`src/rtl/duty_update_arbiter.sv`:
```
// Round-robin arbiter that applies signed left/right duty corrections through one
// shared saturating adder using a three-state IDLE -> CALC -> COMMIT pipeline.
module duty_update_arbiter #(
    parameter int          WIDTH     = 8,
    parameter int unsigned INIT_DUTY = 2 ** (WIDTH - 1)
) (
    input  logic                    clk,
    input  logic                    reset,
    input  logic                    freeze,
    input  logic                    req_l_valid,
    input  logic signed [WIDTH:0]   req_l_delta,
    output logic                    req_l_ready,
    input  logic                    req_r_valid,
    input  logic signed [WIDTH:0]   req_r_delta,
    output logic                    req_r_ready,
    output logic [WIDTH-1:0]        duty_l,
    output logic [WIDTH-1:0]        duty_r,
    output logic                    upd_valid,
    output logic                    upd_side,
    output logic                    sat_flag
);

    typedef enum logic [1:0] {
        ST_IDLE   = 2'd0,
        ST_CALC   = 2'd1,
        ST_COMMIT = 2'd2
    } state_t;

    localparam logic signed [WIDTH+1:0] DUTY_MAX = $signed({2'b00, {WIDTH{1'b1}}});

    // Returns {saturated, clamp(duty + delta, 0, 2**WIDTH-1)}.
    function automatic logic [WIDTH:0] sat_add(input logic [WIDTH-1:0]   duty,
                                               input logic signed [WIDTH:0] delta);
        logic signed [WIDTH+1:0] sum;
        sum = $signed({2'b00, duty}) + $signed({delta[WIDTH], delta});
        if (sum[WIDTH+1]) begin
            sat_add = {1'b1, {WIDTH{1'b0}}};
        end else if (sum > DUTY_MAX) begin
            sat_add = {1'b1, {WIDTH{1'b1}}};
        end else begin
            sat_add = {1'b0, sum[WIDTH-1:0]};
        end
    endfunction

    state_t                  state_r;
    logic                    last_served_r;
    logic                    side_r;
    logic signed [WIDTH:0]   delta_r;
    logic [WIDTH-1:0]        duty_cur_r;
    logic [WIDTH-1:0]        result_r;
    logic                    sat_r;
    logic                    accept_ok_s;

    // Ready generation: only the granted side sees ready, and only in IDLE.
    always_comb begin
        accept_ok_s = (state_r == ST_IDLE) && !freeze && !reset;
        req_l_ready = 1'b0;
        req_r_ready = 1'b0;
        if (accept_ok_s) begin
            // On a tie, the side not served last wins.
            req_l_ready = req_l_valid && (!req_r_valid || last_served_r);
            req_r_ready = req_r_valid && (!req_l_valid || !last_served_r);
        end else begin
            req_l_ready = 1'b0;
            req_r_ready = 1'b0;
        end
    end

    // Update FSM with all registered state and outputs.
    always_ff @(posedge clk) begin
        if (reset) begin
            state_r       <= ST_IDLE;
            last_served_r <= 1'b1;
            side_r        <= 1'b0;
            delta_r       <= {(WIDTH+1){1'b0}};
            duty_cur_r    <= {WIDTH{1'b0}};
            result_r      <= {WIDTH{1'b0}};
            sat_r         <= 1'b0;
            duty_l        <= WIDTH'(INIT_DUTY);
            duty_r        <= WIDTH'(INIT_DUTY);
            upd_valid     <= 1'b0;
            upd_side      <= 1'b0;
            sat_flag      <= 1'b0;
        end else begin
            upd_valid <= 1'b0;
            case (state_r)
                ST_IDLE: begin
                    if (req_l_valid && req_l_ready) begin
                        side_r        <= 1'b0;
                        delta_r       <= req_l_delta;
                        duty_cur_r    <= duty_l;
                        last_served_r <= 1'b0;
                        state_r       <= ST_CALC;
                    end else if (req_r_valid && req_r_ready) begin
                        side_r        <= 1'b1;
                        delta_r       <= req_r_delta;
                        duty_cur_r    <= duty_r;
                        last_served_r <= 1'b1;
                        state_r       <= ST_CALC;
                    end else begin
                        state_r <= ST_IDLE;
                    end
                end
                ST_CALC: begin
                    {sat_r, result_r} <= sat_add(duty_cur_r, delta_r);
                    state_r           <= ST_COMMIT;
                end
                ST_COMMIT: begin
                    if (side_r) begin
                        duty_r <= result_r;
                    end else begin
                        duty_l <= result_r;
                    end
                    upd_side  <= side_r;
                    sat_flag  <= sat_r;
                    upd_valid <= 1'b1;
                    state_r   <= ST_IDLE;
                end
                default: begin
                    state_r <= ST_IDLE;
                end
            endcase
        end
    end

endmodule

```
`config.mk`:
```
export PLATFORM = ihp-sg13g2
export DESIGN_NAME = duty_update_arbiter
export DESIGN_NICKNAME = d
export VERILOG_FILES = /design/src/rtl/duty_update_arbiter.sv
export SDC_FILE = /design/constraint.sdc
export NUM_CORES = 1
export LEC_CHECK = 0
export BUFFER_PORTS_ARGS = -buffer_cell sg13g2_buf_2
export CAP_MARGIN = 5
export CORE_ASPECT_RATIO = 0.6
export CORE_MARGIN = 20
export CORE_UTILIZATION = 50
export CTS_CLUSTER_DIAMETER = 150
export CTS_CLUSTER_SIZE = 6
export DETAILED_ROUTE_END_ITERATION = 12
export PLACE_DENSITY = 0.71
export RECOVER_POWER = 25
export SLEW_MARGIN = 0
export SYNTH_ARGS = -nofsm -noshare
export SYNTH_HDL_FRONTEND = slang
export SYNTH_SLANG_ARGS = --single-unit
```
`constraint.sdc`:
```
create_clock -name clk -period 2.3 [get_ports clk]
set_input_delay 0.23 -clock clk [delete_from_list [all_inputs] [get_ports clk]]
set_output_delay 0.23 -clock clk [all_outputs]
set_load 0.01 [all_outputs]
```
==> impl_metrics.py, run 1 <==
metrics = {
    "clocking": {
        "clk_pin_slew_ns": 0.05,
        "cts_setup_buffers": 0,
        "clk_latency_ns": 0.23,
        "cts_hold_buf": 0,
        "numCtsBuffers": 9,
        "ctsResizeCount": 0,
        "cts_num_sinks": 49,
        "htreeDepth": 3,
        "cts_root_buffer": "buf_4",
        "cts_max_path_buffers": 2,
        "tritoncts": "done",
    },
    "layout": {
        "final_area_um2": 5750,
        "final_core_util_pct": 62.9,
        "syn_to_final_growth_pct": 17.5,
        "multiInputGateArea_um2": 2320,
        "ff_latch_area_um2": 2400,
        "fin_cells": 414,
        "fin_nets": 432,
        "drive_above_1_share_pct": 11.1,
        "antennaDiodeCount": 0,
        "num-fill-cells": 500,
    },
    "yosys": {
        "yosysWarnings": 1,
        "synthesis.area_um2": 4890,
        "yosysSeqAreaShare_pct": 49.1,
        "synth_most_common_cell": "nor2_1",
        "ys_ff_latch": 49,
        "ys.flop_type": "dfrbpq_1",
        "ys_types": 34,
        "synth_top_cells_by_count": "nor2_1, nand2_1, dfrbpq_1",
        "synth_area_leaders": "dfrbpq_1, nor2_1, nand2_1, mux2_1, a21oi_1",
        "synth_top_area_share_pct": 49.1,
        "syn_avg_cell_area_um2": 16.1,
        "synth_top_area_cell": "dfrbpq_1",
        "netlist_instances": 304,
    },
    "route": {
        "routed_wl_mm": 8.96,
        "drt_iter0_markers": 79,
        "viasPerCell": 5.36,
        "drc": 0,
        "wl_per_cell_um": 21.7,
        "num_vias": 2219,
        "antenna_left": 0,
        "dr.pass1.iters": 4,
    },
    "sta": {
        "hold_viol": 0,
        "period_share_pct": 68.4,
        "clock-skew-final_ns": 0.00470,
        "setup_ws_ns": 0.727,
        "max_slew_margin_pct": 84.9,
        "max_freq_mhz": 636,
        "setup_viol": 0,
        "drv_slew": 0,
        "worst_pin_slew_ns": 0.379,
        "whs_ns": 0.184,
        "fanout_violations": 0,
        "period_needed_ns": 1.57,
        "setup_tns_ns": 0,
        "grt_setup_unrepaired": "no",
    },
    "power_and_ir_drop": {
        "p_total_mw": 1.68,
        "p_sw_uw": 288,
        "p_seq_share_pct": 71.4,
        "peakVddDrop_uv": 2380,
        "p_per_area_nw_per_um2": 292,
        "clockPowerShare_pct": 20.7,
        "p_int_mw": 1.39,
        "power_frac_comb_pct": 7.9,
        "swShare_pct": 17.1,
        "power_leakage_nw": 230,
    },
    "floorplan": {
        "dieArea_um2": 19600,
        "taps": 0,
        "initial_core_util_pct": 53.5,
        "rows": 19,
        "fp.dieW_um": 168,
        "fp.dieH_um": 117,
        "core_area_um2": 9140,
        "io_pins": 44,
    },
    "place": {
        "post_dp_cell_area_um2": 5600,
        "pre_cts_ws_ns": 0.766,
        "dp_cells": 398,
        "io_buffers": 43,
        "gp_congestion": 0.514,
        "detailed_place_hpwl_mm": 7.29,
    },
    "run_status": {
        "status": "finished, final reports clean",
    },
    "run": {
        "maxCapViolations": 0,
    },
    "critical_path": {
        "r2r-start": "state_r[1]$_SDFF_PP0_",
        "cp-start-kind": "flip-flop",
        "critPathRequiredTime_ns": 2.07,
        "r2r_end": "duty_cur_r[2]$_SDFFE_PP0P_",
        "cp_max_fo": 8,
        "crit_type": "flip-flop to primary output",
        "arrival_ns": 1.34,
        "startpoint": "state_r[1]$_SDFF_PP0_",
        "r2r_slack_ns": 0.90,
        "r2r_cells": 6,
        "end_kind": "primary output",
    },
    "grt": {
        "gr-usage-all-layers_pct": 6.31,
        "gr-total-overflow": 0,
        "grt_pass1_vias": 2335,
        "antenna_found_initial": 0,
        "grt_first_pass_wirelength_mm": 14.5,
        "grt_max_degree": 9,
    },
    "min_path": {
        "holdPathStages": 2,
        "hold_class": "input port to flip-flop",
        "hp-start": "reset",
        "holdPathEnd": "sat_r$_SDFFE_PP0P_",
    },
}
[power groups by stage]
stage | clock, mW | sequential [mW] | combinational [mW]
2_1_floorplan | 0 | 1.21 | 0.0987
3_3_place_gp | 0 | 1.21 | 0.129
3_5_place_dp | 0 | 1.22 | 0.131
4_1_cts | 0.356 | 1.20 | 0.132
5_1_grt | 0.384 | 1.20 | 0.147
6_report | 0.347 | 1.20 | 0.132
[critical path: stages, from the launching register on]
cell	delay (ns)
dfrbpq_1	0.21
nor4_2	0.21
nand3_1	0.29
buf_1	0.25
inv_1	0.07
buf_2	0.09
[sequential cells by signal, summed over array words and instances, names as in the netlist]
register / flops
delta_r: 9
duty_cur_r: 8
duty_l: 8
duty_r: 8
result_r: 8
state_r: 2
last_served_r: 1
sat_flag: 1
sat_r: 1
side_r: 1
upd_side: 1
upd_valid: 1
[layout by cell type (no fill, tap or decap), types with 4 or more instances in the layout]
master and instances:
xnor2_1 8, buf_4 9, o21ai_1 9, a21o_1 4, buf_1 30, nand2_1 50
a21oi_1 31, and2_1 7, a22oi_1 5, nor3_1 17, buf_2 29, or2_1 4
nor2_1 52, dfrbpq_1 49, inv_1 10, tiehi 49, nand2b_1 6, xor2_1 4
mux2_1 19
[metal layers]
metal   up-vias  wire length [µm]  global-route usage [%]  share of wire, %
Metal5        -                 0                       0                 0
Metal4        0                89                       0              0.99
Metal3       28              4310                    10.8                48
Metal2      957              4570                    14.9                51
Metal1     1234                 -                       -                 -
[area by class of cell]
type	count	area share, %
Clock buffer	9	2.27
Sequential cell	49	41.8
Multi-Input combinational cell	237	40.3
Inverter	4	0.410
Tie cell	49	6.19
Clock inverter	7	0.663
Timing Repair Buffer	59	8.37
[how the worst max path moves through the flow]
stage / to / slack, ns / cells past startpoint
floorplan: result_r[7]$_SDFFE_PP0P_ / 1.17 / 6
global placement: duty_cur_r[4]$_SDFFE_PP0P_ / 0.85 / 7
detailed placement: duty_cur_r[2]$_SDFFE_PP0P_ / 0.77 / 7
CTS: req_l_ready / 0.71 / 5
global route: req_l_ready / 0.56 / 5
finish: req_l_ready / 0.73 / 5
[cells by family (layout without fill, tap and decap cells)]
logic type,count (synthesis),in the layout,synth area share [%]
buf+inv,17,79,3.41
xor+xnor,12,12,3.56
flops,49,49,49.1
compound gates,54,54,11.0
simple gates,152,152,25.7
other cells,1,49,0.148
mux,19,19,7.05
Power figures use the tool's default switching activity.
==> inputs of run 2 (changes only) <==
==> constraint.sdc (replaced) <==
create_clock -name clk -period 1.6 [get_ports clk]
set_input_delay 0.16 -clock clk [delete_from_list [all_inputs] [get_ports clk]]
set_output_delay 0.16 -clock clk [all_outputs]
set_load 0.01 [all_outputs]
==> run 2 against run 1 <==
Compared with the run above:
- sequential power grew 43%
- first-iteration DRC count grew 18%
- utilization grew 0.16 points
- worst setup slack lost 0.54 ns
- clock power grew 43%
- highest routed layer unchanged
==> impl_metrics.py, run 2 (same netlist as run 1, synthesis figures left out) <==
metrics = {
    "run_status": {
        "status": "finished, final reports clean",
    },
    "floorplan": {
        "initial_core_util_pct": 53.5,
        "io_pins": 44,
        "core_area_um2": 9140,
        "dieArea_um2": 19600,
        "taps": 0,
        "fp.dieH_um": 117,
        "rows": 19,
        "fp.dieW_um": 168,
    },
    "layout": {
        "fin_cells": 416,
        "most-common-layout-cells": "nor2_1, nand2_1, dfrbpq_1, tiehi, buf_1",
        "fin_nets": 434,
        "drive_above_1_share_pct": 11.1,
        "regMostFlops": "delta_r",
        "final_area_um2": 5760,
        "largest_register_ffs": 9,
        "antennaDiodeCount": 0,
        "final_common_cell": "nor2_1",
        "syn_to_final_growth_pct": 17.8,
    },
    "route": {
        "drc": 0,
        "num_vias": 2235,
        "dr.pass1.iters": 4,
        "drt_iter0_markers": 93,
        "wl_per_cell_um": 21.3,
        "viasPerCell": 5.37,
        "antenna_left": 0,
        "routed_wl_mm": 8.84,
    },
    "grt": {
        "grt_first_pass_wirelength_mm": 14.5,
        "grt_pass1_vias": 2435,
        "gr-usage-all-layers_pct": 6.39,
        "gr-total-overflow": 0,
        "antenna_found_initial": 0,
        "grt_max_degree": 9,
    },
    "sta": {
        "fanout_violations": 0,
        "hold_viol": 0,
        "period_needed_ns": 1.41,
        "max_freq_mhz": 708,
        "clock-skew-final_ns": 0.00551,
        "period_share_pct": 88.3,
        "setup_tns_ns": 0,
        "worst_pin_slew_ns": 0.357,
        "max_slew_margin_pct": 85.8,
        "grt_setup_unrepaired": "no",
        "setup_viol": 0,
        "drv_slew": 0,
    },
    "critical_path": {
        "crit_type": "flip-flop to primary output",
        "cp_max_fo": 8,
        "end_kind": "primary output",
        "r2r_end": "result_r[3]$_SDFFE_PP0P_",
        "cp-start-kind": "flip-flop",
        "arrival_ns": 1.25,
        "critPathRequiredTime_ns": 1.44,
        "r2r_cells": 7,
        "startpoint": "state_r[1]$_SDFF_PP0_",
        "r2r-start": "delta_r[1]$_SDFFE_PP0P_",
        "r2r_slack_ns": 0.29,
    },
    "min_path": {
        "holdPathStages": 2,
        "hold_class": "input port to flip-flop",
        "holdPathEnd": "duty_cur_r[5]$_SDFFE_PP0P_",
        "hp-start": "reset",
    },
    "place": {
        "detailed_place_hpwl_mm": 7.17,
        "gp_congestion": 0.518,
        "io_buffers": 43,
        "post_dp_cell_area_um2": 5620,
        "dp_cells": 400,
    },
    "power_and_ir_drop": {
        "power_frac_comb_pct": 8.0,
        "clockPowerShare_pct": 20.6,
        "p_sw_uw": 413,
        "peakVddDrop_uv": 5690,
        "p_seq_share_pct": 71.4,
        "power_leakage_nw": 231,
        "swShare_pct": 17.1,
        "p_per_area_nw_per_um2": 419,
        "p_total_mw": 2.41,
        "p_int_mw": 2.00,
    },
    "clocking": {
        "cts_hold_buf": 0,
        "clk_latency_ns": 0.24,
        "numCtsBuffers": 9,
        "cts_root_buffer": "buf_4",
        "clk_pin_slew_ns": 0.05,
        "ctsResizeCount": 0,
        "cts_setup_buffers": 0,
        "htreeDepth": 3,
        "cts_max_path_buffers": 2,
        "cts_num_sinks": 49,
        "tritoncts": "done",
    },
    "run": {
        "maxCapViolations": 0,
    },
}
## run 2: per-stage QoR
step	setup WS (ns)	util [%]	hold slack [ns]
2_1_floorplan	0.470	-	0.273
3_3_place_gp	0.281	61.5	0.292
3_5_place_dp	0.224	61.5	0.294
4_1_cts	0.162	63.4	0.128
5_1_grt	0.0576	63.1	0.119
6_report	0.188	63.1	0.129
## run 2: area by class of cell
class | count | area, µm²
Multi-Input combinational cell | 237 | 2320
Tie cell | 49 | 356
Sequential cell | 49 | 2400
Fill cell | 493 | 3370
Clock buffer | 9 | 131
Timing Repair Buffer | 61 | 495
Inverter | 4 | 23.6
Clock inverter | 7 | 38.1
## run 2: critical path, stage by stage (launching register included)
cell      delay, ns
dfrbpq_1       0.20
nor4_2         0.20
nand3_1        0.14
buf_2          0.14
buf_1          0.19
inv_1          0.06
buf_2          0.09
## run 2: power groups by stage
stage | logic, mW | clock network (mW) | registers (mW)
CTS | 0.192 | 0.516 | 1.72
detailed placement | 0.190 | 0 | 1.75
global route | 0.215 | 0.555 | 1.72
finish | 0.192 | 0.497 | 1.72
floorplan | 0.142 | 0 | 1.74
global placement | 0.189 | 0 | 1.75
## run 2: worst max path at each step
stage / slack [ns] / endpoint / cells after the start
after floorplan: 0.47 / result_r[7]$_SDFFE_PP0P_ / 6
after global placement: 0.28 / duty_cur_r[3]$_SDFFE_PP0P_ / 8
after detailed placement: 0.22 / delta_r[3]$_SDFFE_PP0P_ / 8
after CTS: 0.16 / req_l_ready / 6
after global routing: 0.06 / req_l_ready / 6
final: 0.19 / req_l_ready / 6
## run 2: routing by layer
metal	routed length, µm	track usage, %	vias up
Metal4	87	0	0
Metal3	4450	11.8	14
Metal1	-	-	1239
Metal2	4300	13.9	982
Metal5	0	0	-
==> inputs of run 3 (changes only) <==
--- a/config.mk
+++ b/config.mk
@@ -13,7 +13,7 @@
 export CTS_CLUSTER_DIAMETER = 150
 export CTS_CLUSTER_SIZE = 6
 export DETAILED_ROUTE_END_ITERATION = 12
-export PLACE_DENSITY = 0.71
+export PLACE_DENSITY = 0.73
 export RECOVER_POWER = 25
 export SLEW_MARGIN = 0
 export SYNTH_ARGS = -nofsm -noshare
==> run 3 against run 2 <==
Compared with the run above:
- sequential power about the same
- critical endpoint unchanged
- critical path depth is the same
- utilization is 0.099 points lower
- global-route usage increased by 0.17 points
- worst setup slack got worse by 0.039 ns
- clock skew is essentially flat
- cell area down 0.16%
==> impl_metrics.py, run 3 (same netlist as run 1, synthesis figures left out) <==
metrics = {
    "run_status": {
        "status": "finished, final reports clean",
    },
    "route": {
        "wl_per_cell_um": 22.1,
        "viasPerCell": 5.43,
        "num_vias": 2253,
        "dr.pass1.iters": 4,
        "drt_iter0_markers": 79,
        "drc": 0,
        "routed_wl_mm": 9.18,
        "antenna_left": 0,
    },
    "power_and_ir_drop": {
        "power_frac_comb_pct": 7.9,
        "peakVddDrop_uv": 6460,
        "swShare_pct": 17.6,
        "p_per_area_nw_per_um2": 422,
        "power_leakage_nw": 229,
        "clockPowerShare_pct": 21.0,
        "p_seq_share_pct": 71.0,
        "p_int_mw": 2.00,
        "p_sw_uw": 426,
    },
    "floorplan": {
        "io_pins": 44,
        "fp.dieW_um": 168,
        "taps": 0,
        "initial_core_util_pct": 53.5,
        "dieArea_um2": 19600,
        "rows": 19,
        "core_area_um2": 9140,
        "fp.dieH_um": 117,
    },
    "critical_path": {
        "cp-start-kind": "flip-flop",
        "cp_max_fo": 8,
        "arrival_ns": 1.29,
        "end_kind": "primary output",
        "critPathRequiredTime_ns": 1.44,
        "crit_type": "flip-flop to primary output",
    },
    "grt": {
        "antenna_found_initial": 0,
        "grt_max_degree": 9,
        "gr-usage-all-layers_pct": 6.57,
        "gr-total-overflow": 0,
        "grt_first_pass_wirelength_mm": 14.7,
        "grt_pass1_vias": 2335,
    },
    "place": {
        "pre_cts_ws_ns": 0.260,
        "io_buffers": 43,
        "post_dp_cell_area_um2": 5610,
        "detailed_place_hpwl_mm": 7.40,
        "gp_congestion": 0.506,
    },
    "clocking": {
        "tritoncts": "done",
        "clk_pin_slew_ns": 0.05,
        "cts_root_buffer": "buf_4",
        "ctsResizeCount": 0,
        "numCtsBuffers": 9,
        "clk_latency_ns": 0.24,
        "cts_num_sinks": 49,
        "cts_max_path_buffers": 2,
        "htreeDepth": 3,
        "cts_setup_buffers": 0,
        "cts_hold_buf": 0,
    },
    "sta": {
        "grt_setup_unrepaired": "no",
        "setup_ws_ns": 0.149,
        "setup_tns_ns": 0,
        "period_needed_ns": 1.45,
        "whs_ns": 0.183,
        "clock-skew-final_ns": 0.00527,
        "max_slew_margin_pct": 87.8,
        "setup_viol": 0,
        "max_freq_mhz": 689,
        "worst_pin_slew_ns": 0.306,
        "period_share_pct": 90.7,
        "hold_viol": 0,
        "fanout_violations": 0,
        "drv_slew": 0,
    },
    "min_path": {
        "hold_class": "input port to flip-flop",
    },
    "layout": {
        "multiInputGateArea_um2": 2320,
        "final_area_um2": 5750,
        "num-fill-cells": 507,
        "fin_nets": 433,
        "most-common-layout-cells": "nor2_1, nand2_1, dfrbpq_1, tiehi, buf_1",
        "regMostFlops": "delta_r",
        "syn_to_final_growth_pct": 17.6,
        "ff_latch_area_um2": 2400,
        "largest_register_ffs": 9,
        "final_common_cell": "nor2_1",
        "antennaDiodeCount": 0,
        "drive_above_1_share_pct": 10.8,
    },
    "run": {
        "maxCapViolations": 0,
    },
}
## run 3: final cells by class
cell class	instances	share of cell area, %
clock inverter	7	0.662
inverter	4	0.410
timing repair buffer	60	8.45
sequential	49	41.7
clock buffer	9	2.27
tie	49	6.18
multi-input combinational	237	40.3
## run 3: layer usage
metal	wire length (µm)	global-route usage, %	vias to the layer above	part of all wire (%)
Metal1	-	-	1236	-
Metal2	4570	15.5	989	50
Metal3	4380	11.2	25	48
Metal4	155	0	3	1.7
Metal5	71	0	-	0.77
## run 3: final timing paths
| path | startpoint | to | slack (ns) | cells after the start |
|---|---|---|---|---|
| setup reg to reg | state_r[1]$_SDFF_PP0_ | duty_cur_r[2]$_SDFFE_PP0P_ | 0.24 | 7 |
| hold reg to reg | sat_flag$_SDFFE_PP0P_ | sat_flag$_SDFFE_PP0P_ | 0.30 | 2 |
| setup / recovery | state_r[1]$_SDFF_PP0_ | req_l_ready | 0.15 | 6 |
| hold / removal | req_l_valid | side_r$_SDFFE_PP0P_ | 0.18 | 4 |
## run 3: power groups by stage
stage	clock, mW	sequential, mW	combinational, mW
after detailed placement	0	1.75	0.191
after global routing	0.567	1.72	0.215
after CTS	0.522	1.72	0.192
after global placement	0	1.75	0.186
final	0.510	1.72	0.192
after floorplan	0	1.74	0.142
## run 3: critical path: stages (launching register included)
cell and delay, ns:
dfrbpq_1 0.21, nor4_2 0.20, nand3_1 0.16, buf_1 0.17
buf_2 0.17, inv_1 0.05, buf_2 0.08
## run 3: metrics by stage
step                      util [%]  instances  power (mW)
after floorplan                  -        352        1.88
after global placement        61.4        399        1.93
after detailed placement      61.4        399        1.94
after CTS                     63.3        415        2.44
after global routing          63.0        415        2.51
final                         63.0        415        2.42
